==> config.mk <==
export PLATFORM = ihp-sg13g2
export DESIGN_NAME = program_loader
export DESIGN_NICKNAME = d
export VERILOG_FILES = /design/src/rtl/program_loader_pkg.sv /design/src/rtl/program_loader_pm_write_reg.sv /design/src/rtl/program_loader.sv
export SDC_FILE = /design/constraint.sdc
export NUM_CORES = 1
export LEC_CHECK = 0
export BUFFER_PORTS_ARGS = -buffer_cell sg13g2_buf_4
export CORE_UTILIZATION = 62
export DETAILED_ROUTE_END_ITERATION = 6
export GPL_TIMING_DRIVEN = 0
export PLACE_DENSITY = 0.94
export SYNTH_ARGS = -nofsm -noshare
export SYNTH_HDL_FRONTEND = slang
export SYNTH_SLANG_ARGS = --single-unit
==> constraint.sdc <==
create_clock -name clk -period 2.3 [get_ports clk]
set_input_delay 0.23 -clock clk [delete_from_list [all_inputs] [get_ports clk]]
set_output_delay 0.23 -clock clk [all_outputs]
set_load 0.1 [all_outputs]
==> src/rtl/program_loader_pkg.sv <==
// Shared definitions for the program loader: FSM state encoding and frame field order.
package program_loader_pkg;

  typedef enum logic [2:0] {
    S_IDLE = 3'd0,
    S_LEN  = 3'd1,
    S_DATA = 3'd2,
    S_CSUM = 3'd3,
    S_DONE = 3'd4,
    S_ERR  = 3'd5
  } state_t;

  // Frame layout on the byte stream: length, payload, checksum.
  localparam int FIELD_LEN  = 0;
  localparam int FIELD_DATA = 1;
  localparam int FIELD_CSUM = 2;

endpackage

==> src/rtl/program_loader_pm_write_reg.sv <==
// Registered write port toward program memory: one enable pulse per captured byte,
// address/data hold their last value between pulses.
module program_loader_pm_write_reg #(
  parameter int ADD_WIDTH  = 7,
  parameter int DATA_WIDTH = 8
) (
  input  logic                  clk,
  input  logic                  rst,
  input  logic                  capture,
  input  logic [ADD_WIDTH-1:0]  addr,
  input  logic [DATA_WIDTH-1:0] data,
  output logic                  wr_en,
  output logic [ADD_WIDTH-1:0]  wr_addr,
  output logic [DATA_WIDTH-1:0] wr_data
);

  always_ff @(posedge clk) begin
    if (!rst) begin
      wr_en   <= 1'b0;
      wr_addr <= '0;
      wr_data <= '0;
    end else begin
      wr_en <= capture;
      if (capture) begin
        wr_addr <= addr;
        wr_data <= data;
      end
    end
  end

endmodule

==> src/rtl/program_loader.sv <==
// Loads a framed byte stream (LEN, payload, XOR checksum) into program memory and
// releases the CPU only after a frame with a good checksum.
module program_loader
  import program_loader_pkg::*;
#(
  parameter int ADD_WIDTH  = 7,
  parameter int DATA_WIDTH = 8
) (
  input  logic                  clk,
  input  logic                  rst,
  input  logic                  load_start,
  input  logic                  byte_valid,
  input  logic [DATA_WIDTH-1:0] byte_data,
  output logic                  byte_ready,
  output logic                  pmWrEn,
  output logic [ADD_WIDTH-1:0]  pm_addr,
  output logic [DATA_WIDTH-1:0] instructionIn,
  output logic                  cpu_run,
  output logic                  load_err,
  output state_t                state
);

  // Handshake: a byte transfers on a rising edge where byte_valid && byte_ready;
  // byte_ready depends on state only, and a byte offered while ready=0 stays pending.

  localparam logic [ADD_WIDTH:0] FULL = {1'b1, {ADD_WIDTH{1'b0}}};
  localparam logic [ADD_WIDTH:0] ONE  = {{ADD_WIDTH{1'b0}}, 1'b1};

  state_t                state_q, state_d;
  logic [ADD_WIDTH:0]    cnt, total, cnt_inc;
  logic [DATA_WIDTH-1:0] csum;
  logic                  accept, start_ok, capture;
  logic [ADD_WIDTH-1:0]  len_low;

  assign state    = state_q;
  assign accept   = byte_valid && byte_ready;
  assign cnt_inc  = cnt + ONE;
  assign len_low  = byte_data[ADD_WIDTH-1:0];
  assign start_ok = load_start &&
                    (state_q == S_IDLE || state_q == S_DONE || state_q == S_ERR);
  assign capture  = (state_q == S_DATA) && accept;

  always_comb begin
    state_d    = state_q;
    byte_ready = 1'b0;
    case (state_q)
      S_IDLE, S_DONE, S_ERR: if (load_start) state_d = S_LEN;
      S_LEN: begin
        byte_ready = 1'b1;
        if (accept) state_d = S_DATA;
      end
      S_DATA: begin
        byte_ready = 1'b1;
        if (accept && cnt_inc == total) state_d = S_CSUM;
      end
      S_CSUM: begin
        byte_ready = 1'b1;
        if (accept) state_d = (byte_data == csum) ? S_DONE : S_ERR;
      end
      default: state_d = S_IDLE;
    endcase
  end

  always_ff @(posedge clk) begin
    if (!rst) begin
      state_q  <= S_IDLE;
      cnt      <= '0;
      total    <= '0;
      csum     <= '0;
      cpu_run  <= 1'b0;
      load_err <= 1'b0;
    end else begin
      state_q <= state_d;
      if (start_ok) begin
        cpu_run  <= 1'b0;
        load_err <= 1'b0;
        cnt      <= '0;
        csum     <= '0;
      end
      // A zero length field stands for a full-memory frame.
      if (state_q == S_LEN && accept)
        total <= (len_low == '0) ? FULL : {1'b0, len_low};
      if (capture) begin
        csum <= csum ^ byte_data;
        cnt  <= cnt_inc;
      end
      if (state_q == S_CSUM && accept) begin
        if (byte_data == csum) cpu_run  <= 1'b1;
        else                   load_err <= 1'b1;
      end
    end
  end

  program_loader_pm_write_reg #(
    .ADD_WIDTH (ADD_WIDTH),
    .DATA_WIDTH(DATA_WIDTH)
  ) u_pm_write_reg (
    .clk    (clk),
    .rst    (rst),
    .capture(capture),
    .addr   (cnt[ADD_WIDTH-1:0]),
    .data   (byte_data),
    .wr_en  (pmWrEn),
    .wr_addr(pm_addr),
    .wr_data(instructionIn)
  );

endmodule

==> results.tsv <==
metric	value	unit
outcome	finished, final reports clean	
DR pass1 iterations	4	
cell count after synthesis	271	
syn_area_per_cell	15.8	um2
total number of vias	2152	
DRT antenna net count	0	
CTS root buffer	buf_4	
# IOs	34	
first-pass GRT wire length	13800	um
GRT overflow	0	
wire per inst	23.2	um
row count	21	
crit share post-route	72.8	%
relative slew slack	87.1	%
Pins Over Slew Limit	0	
clock buffer depth	2	
RSZ-0062 raised after global routing	false	
Die X	118	um
synth warn	1	
Yosys cell types	27	
storage element area	2200	um2
CP Launch Type	flip-flop	
flops & latches, synth	45	
gpl congestion	0.472	
post-DR vias/cell	5.77	
FMAX	598	MHz
max-fanout violation count	0	
Skew-Pair Late Insertion Delay	0.23	ns
largest net degree at the start of global routing	9	
post-CTS setup buffers	0	
post-synthesis sequential area ratio	51.4	%
Setup TNS	0	ns
max-cap violations	0	
worst path arrival time	1.77	ns
Die Y	118	um
Total Wirelength	8670	um
minimum clock period	1.67	ns
# hold bufs at CTS	0	
Final Hold Fails	0	
Total GRT Usage	9.01	%
number of global-route vias before repair	2122	
Taps Inserted	0	
initial antenna violation count	0	
n_diodes	0	
hpwl dp	6840	um
CTS H-tree depth	3	
Filler cells	258	
fin nets	384	
Multi-input gate area	1910	um2
Core Box Area	6550	um2
Crit. End Element	flip-flop	
cts repair resizes	0	
starting density of the core	65.5	%
DRC viols	0	
Peak VDD IR	2.32	mV
area grow syn2layout	24.2	%
ratio of cells with drive above 1 in the final layout	13.1	%
leakage	109	nW
fin util	81.3	%
clock tree sinks	45	
CP Data Required Time	2.40	ns
Synth Cell Area	4290	um2
maximum fanout along the worst path	8	
die area	14000	um2
Cell Pwr Density	300	nW/um2
Hold Crit Class	in -> reg	
total CTS buffers	9	
critical path class	reg -> reg	
Slew @ Worst Pin	0.324	ns
DRT iter0 DRCs	177	
Setup Skew	0.00817	ns
final setup vio count	0	
Reg clk slew, reported paths	0.04	ns
commonest non-fill, non-tap cells in the layout	dfrbpq_1, tiehi, buf_4	
Buffers on Ports	33	
CTS tree	done	
==> worst paths after layout <==
| check | start | endpoint | slack (ns) | cells past startpoint |
|---|---|---|---|---|
| worst min register to register | u_pm_write_reg.wr_addr[5] | u_pm_write_reg.wr_addr[5] | 0.30 | 2 |
| worst max register to register | state[2] | u_pm_write_reg.wr_data[5] | 0.63 | 10 |
| worst min-delay path | rst | cnt[1] | 0.17 | 3 |
| worst max-delay path | state[2] | u_pm_write_reg.wr_data[5] | 0.63 | 10 |
==> logic make-up (layout without fill, tap and decap cells) <==
group,after synthesis,in the layout,share of synthesized area (%)
and+or+nand+nor,122,122,24.1
muxes,1,1,0.423
DFF,45,45,51.4
other,1,45,0.169
xor gates and xnor gates,18,18,6.09
AOI/OAI and AO/OA,63,63,13.8
buffers and inverters,21,79,4.06
==> per-layer routing <==
metal	GRT usage, %	wire [um]	share of wire (%)	vias up
Metal4	1.29	955	11	0
Metal3	11.8	3220	37	125
Metal1	-	-	-	1103
Metal5	0	0	0	-
Metal2	24.9	4500	52	924
==> flip-flops by register name, summed over array words and instances, names as in the netlist <==
signal	cells
load_err	1
u_pm_write_reg.wr_data	8
cnt	8
csum	8
cpu_run	1
state	3
u_pm_write_reg.wr_addr	7
u_pm_write_reg.wr_en	1
total	8
==> area by class of cell <==
cell class | instances | share of cell area, %
inverters | 6 | 0.613
tie cells | 45 | 6.13
clock inverters | 3 | 0.306
clock buffers | 9 | 2.45
repair buffers | 46 | 10.8
plain buffers | 15 | 2.65
flip-flops and latches | 45 | 41.4
multi-input cells | 204 | 35.7
==> through the flow <==
stage / power, mW / hold WS, ns / instance area [um2] / instances / setup slack, ns
6_report: 1.60 / 0.173 / 5330 / 373 / 0.627
5_1_grt: 1.65 / 0.147 / 5330 / 373 / 0.505
4_1_cts: 1.60 / 0.160 / 5330 / 373 / 0.627
3_5_place_dp: 1.29 / 0.295 / 5180 / 361 / 0.657
3_3_place_gp: 1.28 / 0.289 / 5090 / 348 / 0.953
2_1_floorplan: 1.23 / 0.289 / 4610 / 315 / 0.790
==> power breakdown <==
part / total (mW) / internal, mW / switching (mW)
logic: 0.186 / 0.0641 / 0.122
registers: 1.09 / 1.08 / 0.0120
clock network: 0.317 / 0.148 / 0.170
total: 1.60 / 1.29 / 0.304
==> worst max-delay path: stages, from the launching register on <==
cell and delay (ns):
dfrbpq_1 0.21, buf_2 0.10, buf_1 0.14, nand2b_1 0.13
or3_1 0.11, buf_1 0.12, buf_1 0.19, buf_1 0.16
buf_1 0.21, nand2_1 0.10, a21oi_1 0.09
==> cells in the mapped netlist <==
master	count	share of area [%]
buf_4	2	0.68
xnor2_1	7	2.4
buf_8	1	0.55
buf_1	11	1.9
and4_2	2	0.76
nand2b_1	14	3.0
dfrbpq_1	45	51
or3_1	2	0.59
xor2_1	11	3.7
a21o_1	2	0.59
nor4_1	5	1.3
and3_1	1	0.30
a221oi_1	1	0.34
o21ai_1	25	5.3
buf_2	1	0.21
a22oi_1	4	1.0
nand3b_1	1	0.30
and2_1	12	2.5
tiehi	1	0.17
a21oi_1	31	6.6
nor4_2	1	0.51
inv_1	6	0.76
mux2_1	1	0.42
nand3_1	7	1.5
nor2_1	28	4.7
nand2_1	40	6.8
nor3_1	9	1.9
(Power assumes the default switching activity.)
